$ cat config.mk
export PLATFORM = ihp-sg13g2
export DESIGN_NAME = ssb_sync_controller
export DESIGN_NICKNAME = d
export VERILOG_FILES = /design/src/rtl/ssb_sync_pkg.sv /design/src/rtl/ssb_window_timer.sv /design/src/rtl/ssb_sync_controller.sv
export SDC_FILE = /design/constraint.sdc
export NUM_CORES = 1
export LEC_CHECK = 0
export BUFFER_PORTS_ARGS = -buffer_cell sg13g2_buf_4
export CAP_MARGIN = 20
export CORE_ASPECT_RATIO = 0.6
export CORE_MARGIN = 20
export CORE_UTILIZATION = 50
export CTS_CLUSTER_SIZE = 5
export DETAILED_ROUTE_END_ITERATION = 6
export PLACE_DENSITY_LB_ADDON = 0.3
export SETUP_SLACK_MARGIN = 0.5
export SLEW_MARGIN = 20
export SYNTH_ARGS = -nofsm -noshare
export SYNTH_HDL_FRONTEND = slang
export SYNTH_SLANG_ARGS = --single-unit
$ cat constraint.sdc
create_clock -name clk_i -period 5.1 [get_ports clk_i]
set_input_delay 0.255 -clock clk_i [delete_from_list [all_inputs] [get_ports clk_i]]
set_output_delay 0.255 -clock clk_i [all_outputs]
set_load 0.01 [all_outputs]
$ cat src/rtl/ssb_sync_pkg.sv
// Shared types and constants for the SSB sync controller and its window timer.
package ssb_sync_pkg;

    typedef enum logic [1:0] {
        SEARCH   = 2'd0,
        WAIT_SSS = 2'd1,
        LOCKED   = 2'd2,
        TRACK    = 2'd3
    } state_t;

    // Command to the window timer for the coming edge.
    typedef enum logic [1:0] {
        TMR_HOLD = 2'd0,
        TMR_CLR  = 2'd1,
        TMR_INC  = 2'd2,
        TMR_LOAD = 2'd3
    } tmr_op_t;

    localparam int N_ID_MAX = 1007;
    localparam int N_ID_W   = 10;

    // A cell id is consistent with a PSS sector when it is in range and N_id mod 3 == N_id_2.
    function automatic logic nid_consistent(input logic [N_ID_W-1:0] nid,
                                            input logic [1:0]        nid2);
        logic [N_ID_W-1:0] rem;
        rem = nid % N_ID_W'(3);
        return (nid <= N_ID_W'(N_ID_MAX)) && (rem == {{(N_ID_W-2){1'b0}}, nid2});
    endfunction

endpackage

$ cat src/rtl/ssb_window_timer.sv
// Sample counter used for SSS timeout and the SSB flywheel, plus window compares
// and the timing-error subtract against the nominal SSB period.
module ssb_window_timer
    import ssb_sync_pkg::*;
#(
    parameter  int SSB_PERIOD  = 38400,
    parameter  int WINDOW_HALF = 64,
    parameter  int SSS_TIMEOUT = 2048,
    localparam int CNT_W       = $clog2(SSB_PERIOD + WINDOW_HALF + 1)
) (
    input  logic               clk_i,
    input  logic               reset_ni,
    input  tmr_op_t            op_i,
    output logic               sss_timeout_o,  // cnt has reached the SSS timeout
    output logic               open_next_o,    // next increment lands on the window opening
    output logic               in_window_o,    // cnt has not passed the window close
    output logic               win_close_o,    // cnt sits on the window close
    output logic signed [CNT_W:0] timing_err_o // cnt - SSB_PERIOD
);

    localparam logic [CNT_W-1:0] OPEN_PRE = CNT_W'(SSB_PERIOD - WINDOW_HALF - 1);
    localparam logic [CNT_W-1:0] CLOSE    = CNT_W'(SSB_PERIOD + WINDOW_HALF);
    localparam logic [CNT_W-1:0] TMO      = CNT_W'(SSS_TIMEOUT);
    localparam logic [CNT_W-1:0] HALF     = CNT_W'(WINDOW_HALF);
    localparam logic [CNT_W:0]   PERIOD   = (CNT_W+1)'(SSB_PERIOD);

    logic [CNT_W-1:0] cnt_q;

    // Counter: cleared on (re)reference, reloaded to WINDOW_HALF on a flywheel miss.
    always_ff @(posedge clk_i or negedge reset_ni) begin
        if (!reset_ni) begin
            cnt_q <= '0;
        end else begin
            case (op_i)
                TMR_CLR:  cnt_q <= '0;
                TMR_INC:  cnt_q <= cnt_q + CNT_W'(1);
                TMR_LOAD: cnt_q <= HALF;
                default:  cnt_q <= cnt_q;
            endcase
        end
    end

    assign sss_timeout_o = (cnt_q >= TMO);
    assign open_next_o   = (cnt_q >= OPEN_PRE);
    assign in_window_o   = (cnt_q <= CLOSE);
    assign win_close_o   = (cnt_q >= CLOSE);
    assign timing_err_o  = $signed({1'b0, cnt_q} - PERIOD);

endmodule

$ cat src/rtl/ssb_sync_controller.sv
// SSB acquisition/tracking sequencer: gates PSS search, starts FFT demod,
// validates the SSS cell id, then flywheels over the SSB period with a narrow
// PSS window and drops lock after repeated misses.
module ssb_sync_controller
    import ssb_sync_pkg::*;
#(
    parameter  int SSB_PERIOD  = 38400,
    parameter  int WINDOW_HALF = 64,
    parameter  int SSS_TIMEOUT = 2048,
    parameter  int MAX_MISSES  = 4,
    localparam int CNT_W       = $clog2(SSB_PERIOD + WINDOW_HALF + 1),
    localparam int MISS_W      = $clog2(MAX_MISSES + 1)
) (
    input  logic                 clk_i,
    input  logic                 reset_ni,
    input  logic                 sample_valid_i,
    input  logic                 N_id_2_valid_i,
    input  logic [1:0]           N_id_2_i,
    input  logic                 N_id_valid_i,
    input  logic [N_ID_W-1:0]    N_id_i,
    output logic                 pss_search_en_o,
    output logic                 ssb_start_o,
    output logic [N_ID_W-1:0]    N_id_o,
    output logic                 locked_o,
    output logic [1:0]           state_o,
    output logic signed [CNT_W:0] timing_err_o,
    output logic                 timing_err_valid_o,
    output logic [MISS_W-1:0]    miss_cnt_o
);

    state_t                state_q;
    logic [1:0]            nid2_q;
    tmr_op_t               tmr_op;
    logic                  tmr_sss_to, tmr_open_next, tmr_in_win, tmr_close;
    logic signed [CNT_W:0] tmr_err;

    logic nid_ok, acq, sss_ok, sss_bad, sss_to, open_win, hit, miss, lose;

    ssb_window_timer #(
        .SSB_PERIOD  (SSB_PERIOD),
        .WINDOW_HALF (WINDOW_HALF),
        .SSS_TIMEOUT (SSS_TIMEOUT)
    ) u_timer (
        .clk_i        (clk_i),
        .reset_ni     (reset_ni),
        .op_i         (tmr_op),
        .sss_timeout_o(tmr_sss_to),
        .open_next_o  (tmr_open_next),
        .in_window_o  (tmr_in_win),
        .win_close_o  (tmr_close),
        .timing_err_o (tmr_err)
    );

    // Event decode; all compares use the counter value before this cycle's increment.
    assign nid_ok   = nid_consistent(N_id_i, nid2_q);
    assign acq      = (state_q == SEARCH) && N_id_2_valid_i;
    assign sss_ok   = (state_q == WAIT_SSS) && N_id_valid_i && nid_ok;
    assign sss_bad  = (state_q == WAIT_SSS) && N_id_valid_i && !nid_ok;
    // A result arriving on the timeout cycle takes precedence.
    assign sss_to   = (state_q == WAIT_SSS) && !N_id_valid_i && tmr_sss_to;
    assign open_win = (state_q == LOCKED) && sample_valid_i && tmr_open_next;
    assign hit      = (state_q == TRACK) && N_id_2_valid_i && (N_id_2_i == nid2_q) && tmr_in_win;
    assign miss     = (state_q == TRACK) && !hit && tmr_close;
    assign lose     = miss && (miss_cnt_o == MISS_W'(MAX_MISSES - 1));

    assign state_o  = state_q;

    // Timer command: clear on a new reference or when idle, reload on a flywheel miss.
    always_comb begin
        tmr_op = TMR_HOLD;
        if (state_q == SEARCH || sss_bad || sss_to || hit || lose)
            tmr_op = TMR_CLR;
        else if (miss)
            tmr_op = TMR_LOAD;
        else if (sample_valid_i)
            tmr_op = TMR_INC;
    end

    // Sequencer with registered outputs; strobes default low every cycle.
    always_ff @(posedge clk_i or negedge reset_ni) begin
        if (!reset_ni) begin
            state_q            <= SEARCH;
            pss_search_en_o    <= 1'b1;
            ssb_start_o        <= 1'b0;
            N_id_o             <= '0;
            locked_o           <= 1'b0;
            nid2_q             <= '0;
            timing_err_o       <= '0;
            timing_err_valid_o <= 1'b0;
            miss_cnt_o         <= '0;
        end else begin
            ssb_start_o        <= 1'b0;
            timing_err_valid_o <= 1'b0;
            case (state_q)
                SEARCH: begin
                    if (acq) begin
                        nid2_q          <= N_id_2_i;
                        ssb_start_o     <= 1'b1;
                        pss_search_en_o <= 1'b0;
                        state_q         <= WAIT_SSS;
                    end
                end
                WAIT_SSS: begin
                    if (sss_ok) begin
                        N_id_o     <= N_id_i;
                        locked_o   <= 1'b1;
                        miss_cnt_o <= '0;
                        state_q    <= LOCKED;
                    end else if (sss_bad || sss_to) begin
                        pss_search_en_o <= 1'b1;
                        state_q         <= SEARCH;
                    end
                end
                LOCKED: begin
                    if (open_win) begin
                        pss_search_en_o <= 1'b1;
                        state_q         <= TRACK;
                    end
                end
                TRACK: begin
                    if (hit) begin
                        timing_err_o       <= tmr_err;
                        timing_err_valid_o <= 1'b1;
                        ssb_start_o        <= 1'b1;
                        miss_cnt_o         <= '0;
                        pss_search_en_o    <= 1'b0;
                        state_q            <= LOCKED;
                    end else if (lose) begin
                        // Lock lost: no blind demod for this SSB.
                        locked_o        <= 1'b0;
                        miss_cnt_o      <= '0;
                        pss_search_en_o <= 1'b1;
                        state_q         <= SEARCH;
                    end else if (miss) begin
                        miss_cnt_o      <= miss_cnt_o + MISS_W'(1);
                        ssb_start_o     <= 1'b1;
                        pss_search_en_o <= 1'b0;
                        state_q         <= LOCKED;
                    end
                end
                default: begin
                    pss_search_en_o <= 1'b1;
                    state_q         <= SEARCH;
                end
            endcase
        end
    end

endmodule

==> impl_metrics.prom, run 1 <==
# TYPE chip_impl_metric gauge
chip_impl_metric{name="grt_max_degree",unit=""} 9
chip_impl_metric{name="synth_largest_type_area_fraction",unit="%"} 43.4
chip_impl_metric{name="maxCapViolCount",unit=""} 0
chip_impl_metric{name="clk-insertion-delay-late",unit="ps"} 170
chip_impl_metric{name="worst_ir_drop_vdd",unit="uV"} 2660
chip_impl_info{name="synth_top_cell_by_area",value="dfrbpq_1"} 1
chip_impl_metric{name="final_antenna_net_count",unit=""} 0
chip_impl_info{name="worstSetupPathType",value="in -> reg"} 1
chip_impl_info{name="final_cell_mix",value="dfrbpq_1, buf_4, nand2_1, o21ai_1, buf_1"} 1
chip_impl_metric{name="globalplace.congestion",unit=""} 0.509
chip_impl_metric{name="cts_setup_buffers",unit=""} 0
chip_impl_metric{name="timing.critical_path.fanout_max",unit=""} 8
chip_impl_info{name="ctsRootBufferMaster",value="buf_8"} 1
chip_impl_metric{name="design.die.area",unit="um^2"} 22900
chip_impl_metric{name="fin_skew",unit="ps"} 2.25
chip_impl_metric{name="finalSetupViolations",unit=""} 0
chip_impl_metric{name="seq_area_frac_synth",unit="%"} 43.4
chip_impl_metric{name="cts-resized-gates",unit=""} 0
chip_impl_metric{name="flow.area_growth_from_synthesis",unit="%"} 14.6
chip_impl_metric{name="detailedPlace.worstSlack",unit="ps"} 2410
chip_impl_metric{name="synth_xor_xnor_area_share",unit="%"} 6.42
chip_impl_metric{name="synthDistinctLibCells",unit=""} 32
chip_impl_metric{name="final-hold-violation-count",unit=""} 0
chip_impl_metric{name="firstDrtPassIters",unit=""} 4
chip_impl_metric{name="finalPower",unit="mW"} 1.35
chip_impl_metric{name="num_antenna_cells",unit=""} 0
chip_impl_metric{name="vias_per_cell",unit=""} 6.32
chip_impl_metric{name="synth_simple_gate_area_share",unit="%"} 25.8
chip_impl_metric{name="maxSlewViolCount",unit=""} 0
chip_impl_metric{name="core-area",unit="um^2"} 11300
chip_impl_metric{name="netlist_area",unit="um^2"} 6100
chip_impl_metric{name="tightest_slew",unit="ps"} 325
chip_impl_info{name="worst_setup_path_end_kind",value="register"} 1
chip_impl_info{name="layout.cells.most_common",value="dfrbpq_1"} 1
chip_impl_metric{name="grt_antenna_before_repair",unit=""} 0
chip_impl_metric{name="io-pin-count",unit=""} 53
chip_impl_metric{name="finalWirelength",unit="mm"} 11.8
chip_impl_info{name="run_status",value="finished clean"} 1
chip_impl_metric{name="row_count",unit=""} 21
chip_impl_metric{name="cts.hold.buffers_added",unit=""} 0
chip_impl_metric{name="post_route_cells_drive_above_1_share",unit="%"} 14.2
chip_impl_metric{name="synthesis.yosys.warnings",unit=""} 1
chip_impl_metric{name="die-width",unit="um"} 183
chip_impl_metric{name="fin_crit",unit="ps"} 2550
chip_impl_metric{name="cp.arrival",unit="ps"} 2600
chip_impl_metric{name="number_of_max_fanout_violations_in_the_final_report",unit=""} 0
chip_impl_metric{name="cellPowerDensity",unit="nW/um^2"} 193
chip_impl_info{name="grt_setup_unrepaired",value="no"} 1
chip_impl_metric{name="initial_utilization",unit="%"} 54.1
chip_impl_metric{name="cts_num_sinks",unit=""} 54
chip_impl_info{name="holdCritPathClass",value="in -> reg"} 1
chip_impl_metric{name="tns",unit="ps"} 0
chip_impl_metric{name="max_clock_freq",unit="MHz"} 393
chip_impl_metric{name="first_pass_grt_wire_length",unit="mm"} 19.0
chip_impl_metric{name="fraction_of_the_mapped_netlist_area_in_compound_gates",unit="%"} 11.2
chip_impl_metric{name="vias",unit=""} 2900
chip_impl_metric{name="die_h",unit="um"} 126
chip_impl_metric{name="synth_area_per_cell",unit="um^2"} 15.6
chip_impl_info{name="synth_comb_area_leader",value="simple AND/OR/NAND/NOR gates"} 1
chip_impl_metric{name="tap-cell-count",unit=""} 0
chip_impl_metric{name="synth.area.mux_share",unit="%"} 6.24
chip_impl_metric{name="final.setup.worst_slack",unit="ps"} 2550
chip_impl_metric{name="h-tree-depth",unit=""} 3
chip_impl_metric{name="routedWlPerCell",unit="um"} 25.6
chip_impl_info{name="synth.area.top_cells",value="dfrbpq_1, mux2_1, nand2_1"} 1
chip_impl_metric{name="ys_seq_elements",unit=""} 54
chip_impl_metric{name="global_route.usage.total",unit="%"} 7.04
chip_impl_metric{name="initialDrtViolationCount",unit=""} 92
chip_impl_metric{name="min_period_over_period",unit="%"} 49.9
chip_impl_metric{name="final_util",unit="%"} 62.0
chip_impl_metric{name="leakage_power_of_the_design",unit="nW"} 309
chip_impl_metric{name="globalRouteOverflowTotal",unit=""} 0
chip_impl_metric{name="clk_pin_slew_worst_paths",unit="ps"} 30
chip_impl_metric{name="nets",unit=""} 476
chip_impl_metric{name="crit_required",unit="ps"} 5160
chip_impl_metric{name="number_of_clock_buffers_inserted_by_tritoncts",unit=""} 9
chip_impl_metric{name="synth_cells",unit=""} 392
chip_impl_metric{name="cts_buffer_depth",unit=""} 2
chip_impl_info{name="kind_of_launch_point_of_the_worst_setup_path",value="input port"} 1
chip_impl_info{name="clock_tree_from_tritoncts",value="built"} 1
chip_impl_metric{name="slew_headroom",unit="%"} 87.1
chip_impl_metric{name="place_hpwl",unit="mm"} 9.58
chip_impl_metric{name="number_of_global_route_vias_before_repair",unit=""} 3091
chip_impl_metric{name="port_buffers",unit=""} 52
chip_impl_metric{name="remaining_drc_errors",unit=""} 0
chip_impl_metric{name="postSynthNetCount",unit=""} 409
area by class of cell:
type,count,area [um^2]
clock inverters,2,10.9
clock buffers,9,212
multi-input cells,290,3030
flip-flops and latches,54,2650
fillers,581,4290
repair buffers,81,965
inverters,23,125
cells in the mapped netlist:
cell	count
dfrbpq_1	54
nand2_1	40
o21ai_1	30
nor3_1	28
nor2_1	24
inv_1	23
mux2_1	21
nand3_1	19
xnor2_1	15
a21oi_1	14
buf_1	13
xor2_1	12
nand4_1	11
nor2b_1	11
a21o_1	9
and2_1	9
nand2b_1	9
nor4_1	7
a221oi_1	6
a22oi_1	5
and3_1	5
buf_2	5
nand3b_1	5
buf_4	3
buf_8	3
a21oi_2	2
nor2b_2	2
or2_1	2
or3_1	2
and4_1	1
buf_16	1
or4_1	1
power breakdown:
group | switching, mW | internal, mW
clock | 0.0986 | 0.131
combinational | 0.167 | 0.181
sequential | 0.0493 | 0.721
total | 0.315 | 1.03
layer usage:
layer | wire length, um | up-vias | global-route usage (%) | share of wire (%)
Metal4 | 187 | 2 | 0 | 1.6
Metal5 | 4 | - | 0 | 0.034
Metal3 | 6320 | 47 | 13.4 | 54
Metal2 | 5250 | 1323 | 14.8 | 45
Metal1 | - | 1528 | - | -
stage by stage:
step	instance area (um^2)	std cells	hold WS, ps
floorplan	6100	392	285
global placement	6770	448	277
detailed placement	6770	448	283
CTS	6990	459	241
global route	6990	459	249
finish	6990	459	251
path summary, 6_finish.rpt:
check / from / endpoint / slack [ps] / cells after the start
max in group asynchronous: reset_ni / state_o[0] / 4130 / 4
hold reg to reg: timing_err_o[3] / timing_err_o[3] / 290 / 2
hold / removal: N_id_2_i[0] / nid2_q[0] / 250 / 3
min in group asynchronous: reset_ni / timing_err_o[14] / 290 / 1
setup reg to reg: u_timer.cnt_q[0] / u_timer.cnt_q[15] / 3210 / 9
setup / recovery: N_id_i[8] / N_id_o[1] / 2550 / 15
registers in the layout (all words and copies together), names as in the netlist, 2 cells and up:
signal         flops
timing_err_o      17
N_id_o            10
u_timer.cnt_q     16
miss_cnt_o         3
state_o            2
nid2_q             2
critical path, stage by stage:
cell	delay, ps
buf_4	70
buf_1	140
nor2b_1	200
nor3_1	70
a21o_1	110
a221oi_1	190
buf_1	220
a22oi_1	120
or4_1	210
or3_1	150
a21oi_2	80
nand3b_1	150
or2_1	220
buf_1	230
mux2_1	180
cell families (layout without fill, tap and decap cells):
family | count (synthesis) | after routing
buf+inv | 48 | 115
xor+xnor | 27 | 27
compound gates | 66 | 66
mux | 21 | 21
simple gates | 176 | 176
flops | 54 | 54
Power figures use the tool's default switching activity.
==> run 2, diff against run 1 <==
clock period = 2.6 ns   (was 5.1 ns; I/O delays follow)
==> impl_metrics.prom, run 2 (synthesis results as in run 1) <==
# TYPE chip_impl_metric gauge
chip_impl_info{name="run_status",value="finished clean"} 1
chip_impl_metric{name="leakage_power_of_the_design",unit="nW"} 303
chip_impl_metric{name="sw_frac_of_total",unit="%"} 23.5
chip_impl_metric{name="number_of_global_route_vias_before_repair",unit=""} 3094
chip_impl_metric{name="fin_skew",unit="ps"} 3.72
chip_impl_metric{name="first_pass_grt_wire_length",unit="mm"} 19.2
chip_impl_metric{name="wl_metal3",unit="mm"} 6.34
chip_impl_metric{name="die-width",unit="um"} 183
chip_impl_metric{name="h-tree-depth",unit=""} 3
chip_impl_metric{name="grt_antenna_before_repair",unit=""} 0
chip_impl_metric{name="place_hpwl",unit="mm"} 9.65
chip_impl_metric{name="final-hold-violation-count",unit=""} 0
chip_impl_metric{name="remaining_drc_errors",unit=""} 0
chip_impl_metric{name="tns",unit="ps"} 0
chip_impl_metric{name="area_of_combinational_cells_with_multiple_inputs",unit="um^2"} 3050
chip_impl_metric{name="core-area",unit="um^2"} 11300
chip_impl_metric{name="tightest_slew",unit="ps"} 308
chip_impl_metric{name="initial_utilization",unit="%"} 54.1
chip_impl_info{name="worst_setup_path_end_kind",value="register"} 1
chip_impl_info{name="worstSetupPathType",value="in -> reg"} 1
chip_impl_info{name="clock_tree_from_tritoncts",value="built"} 1
chip_impl_metric{name="finalPower",unit="mW"} 2.67
chip_impl_metric{name="global_route.usage.total",unit="%"} 7.15
chip_impl_metric{name="finalWirelength",unit="mm"} 12.0
chip_impl_metric{name="comb_power_share",unit="%"} 26.5
chip_impl_metric{name="slew_headroom",unit="%"} 87.7
chip_impl_info{name="kind_of_launch_point_of_the_worst_setup_path",value="input port"} 1
chip_impl_info{name="layout.cells.most_common",value="dfrbpq_1"} 1
chip_impl_metric{name="design.die.area",unit="um^2"} 22900
chip_impl_metric{name="cp.arrival",unit="ps"} 2070
chip_impl_metric{name="post_route_cells_drive_above_1_share",unit="%"} 16.6
chip_impl_metric{name="grt_max_degree",unit=""} 9
chip_impl_metric{name="final_antenna_net_count",unit=""} 0
chip_impl_metric{name="port_buffers",unit=""} 52
chip_impl_metric{name="clk-insertion-delay-late",unit="ps"} 170
chip_impl_metric{name="cellPowerDensity",unit="nW/um^2"} 373
chip_impl_info{name="final_cell_mix",value="dfrbpq_1, buf_4, nand2_1, buf_1, o21ai_1"} 1
chip_impl_metric{name="fin_crit",unit="ps"} 2020
chip_impl_metric{name="max_clock_freq",unit="MHz"} 496
chip_impl_metric{name="metal4_wire_length",unit="um"} 352
chip_impl_metric{name="firstDrtPassIters",unit=""} 4
chip_impl_info{name="holdCritPathClass",value="in -> async"} 1
chip_impl_metric{name="timing.critical_path.fanout_max",unit=""} 6
chip_impl_metric{name="timing.reg2reg.worst_path_depth",unit=""} 9
chip_impl_metric{name="worst_ir_drop_vdd",unit="uV"} 6860
chip_impl_metric{name="number_of_max_fanout_violations_in_the_final_report",unit=""} 0
chip_impl_metric{name="tap-cell-count",unit=""} 0
chip_impl_metric{name="maxSlewViolCount",unit=""} 0
chip_impl_metric{name="crit_required",unit="ps"} 2660
chip_impl_metric{name="routedWlPerCell",unit="um"} 25.3
chip_impl_metric{name="clk_pin_slew_worst_paths",unit="ps"} 30
chip_impl_metric{name="cts_num_sinks",unit=""} 54
chip_impl_metric{name="clkPwrFrac",unit="%"} 16.9
chip_impl_info{name="largest_registers",value="timing_err_o (17), u_timer.cnt_q (16), N_id_o (10)"} 1
chip_impl_metric{name="finalSetupViolations",unit=""} 0
chip_impl_metric{name="initialDrtViolationCount",unit=""} 115
chip_impl_metric{name="cts.hold.buffers_added",unit=""} 0
chip_impl_metric{name="globalRouteOverflowTotal",unit=""} 0
chip_impl_metric{name="area.sequential",unit="um^2"} 2650
chip_impl_metric{name="p_sw",unit="uW"} 628
chip_impl_metric{name="sequentialPowerShare",unit="%"} 56.6
chip_impl_metric{name="globalplace.congestion",unit=""} 0.523
chip_impl_metric{name="largest_register_ff_count",unit=""} 17
chip_impl_metric{name="cts_buffer_depth",unit=""} 2
chip_impl_info{name="most_flop_heavy_register",value="timing_err_o"} 1
chip_impl_metric{name="maxCapViolCount",unit=""} 0
chip_impl_metric{name="final.fill_count",unit=""} 577
chip_impl_metric{name="nets",unit=""} 492
chip_impl_info{name="ctsRootBufferMaster",value="buf_8"} 1
chip_impl_metric{name="vias_per_cell",unit=""} 6.23
chip_impl_metric{name="flow.area_growth_from_synthesis",unit="%"} 17.1
chip_impl_metric{name="intPower",unit="mW"} 2.04
chip_impl_metric{name="whs",unit="ps"} 130
chip_impl_metric{name="io-pin-count",unit=""} 53
chip_impl_metric{name="num_antenna_cells",unit=""} 0
chip_impl_metric{name="die_h",unit="um"} 126
chip_impl_metric{name="number_of_clock_buffers_inserted_by_tritoncts",unit=""} 9
chip_impl_metric{name="vias",unit=""} 2959
chip_impl_info{name="grt_setup_unrepaired",value="yes"} 1
chip_impl_metric{name="min_period_over_period",unit="%"} 77.6
chip_impl_metric{name="metal2Wirelength",unit="mm"} 5.34
chip_impl_metric{name="row_count",unit=""} 21
-- run 2: cell types whose count changed in the layout (fill, tap and decap cells not counted), sizes merged --
| cell | delta |
|---|---|
| buf | +16 |
-- run 2: final cells by class --
cell class	instances	share of cell area (%)
multi-input combinational	290	42.7
timing repair buffer	97	15.4
sequential	54	37.0
inverter	23	1.75
clock buffer	9	2.97
clock inverter	2	0.152
-- run 2: final timing paths --
| path | start | endpoint | slack [ps] |
|---|---|---|---|
| hold / removal | reset_ni | timing_err_o[13] | 130 |
| setup / recovery | N_id_i[6] | pss_search_en_o | 580 |
| max in group asynchronous | reset_ni | N_id_o[4] | 1690 |
| min in group clk_i | N_id_2_i[0] | nid2_q[0] | 130 |
| setup reg to reg | u_timer.cnt_q[0] | u_timer.cnt_q[14] | 750 |
| hold reg to reg | timing_err_o[3] | timing_err_o[3] | 290 |
-- run 2: routing by layer --
metal   up-vias  global-route usage [%]  share of wire (%)
Metal1     1559                       -                  -
Metal2     1327                    15.0                 44
Metal3       73                    13.7                 53
Metal5        -                       0                  0
Metal4        0                       0                2.9
-- run 2: power groups by stage --
stage / clock network (mW) / registers [mW] / logic [mW]
global route: 0.483 / 1.53 / 0.774
detailed placement: 0 / 1.52 / 0.699
finish: 0.451 / 1.51 / 0.706
global placement: 0 / 1.52 / 0.682
floorplan: 0 / 1.52 / 0.352
CTS: 0.458 / 1.52 / 0.705
-- run 2: stage by stage --
step	setup WS (ps)	utilization, %	instance area [um^2]	cells
global route	478	63.4	7150	475
floorplan	666	-	6100	392
finish	583	63.4	7150	475
global placement	239	60.1	6780	449
CTS	543	62.5	7040	463
detailed placement	74.3	60.1	6780	449
-- run 2: timing repair --
action                     CTS  global route
gates resized for setup      6             6
pin swaps                    2             6
setup endpoints to repair   27            26
setup buffers                3            12
-- run 2: critical path, cell delays in order --
cell and delay [ps]:
buf_4 60, buf_2 100, inv_1 100, mux2_1 190, a221oi_1 230, buf_2 160
a22oi_1 80, or4_1 220, or3_1 150, a21oi_2 80, nand3b_1 100, buf_1 90
buf_1 80, o21ai_1 150, a21o_1 140
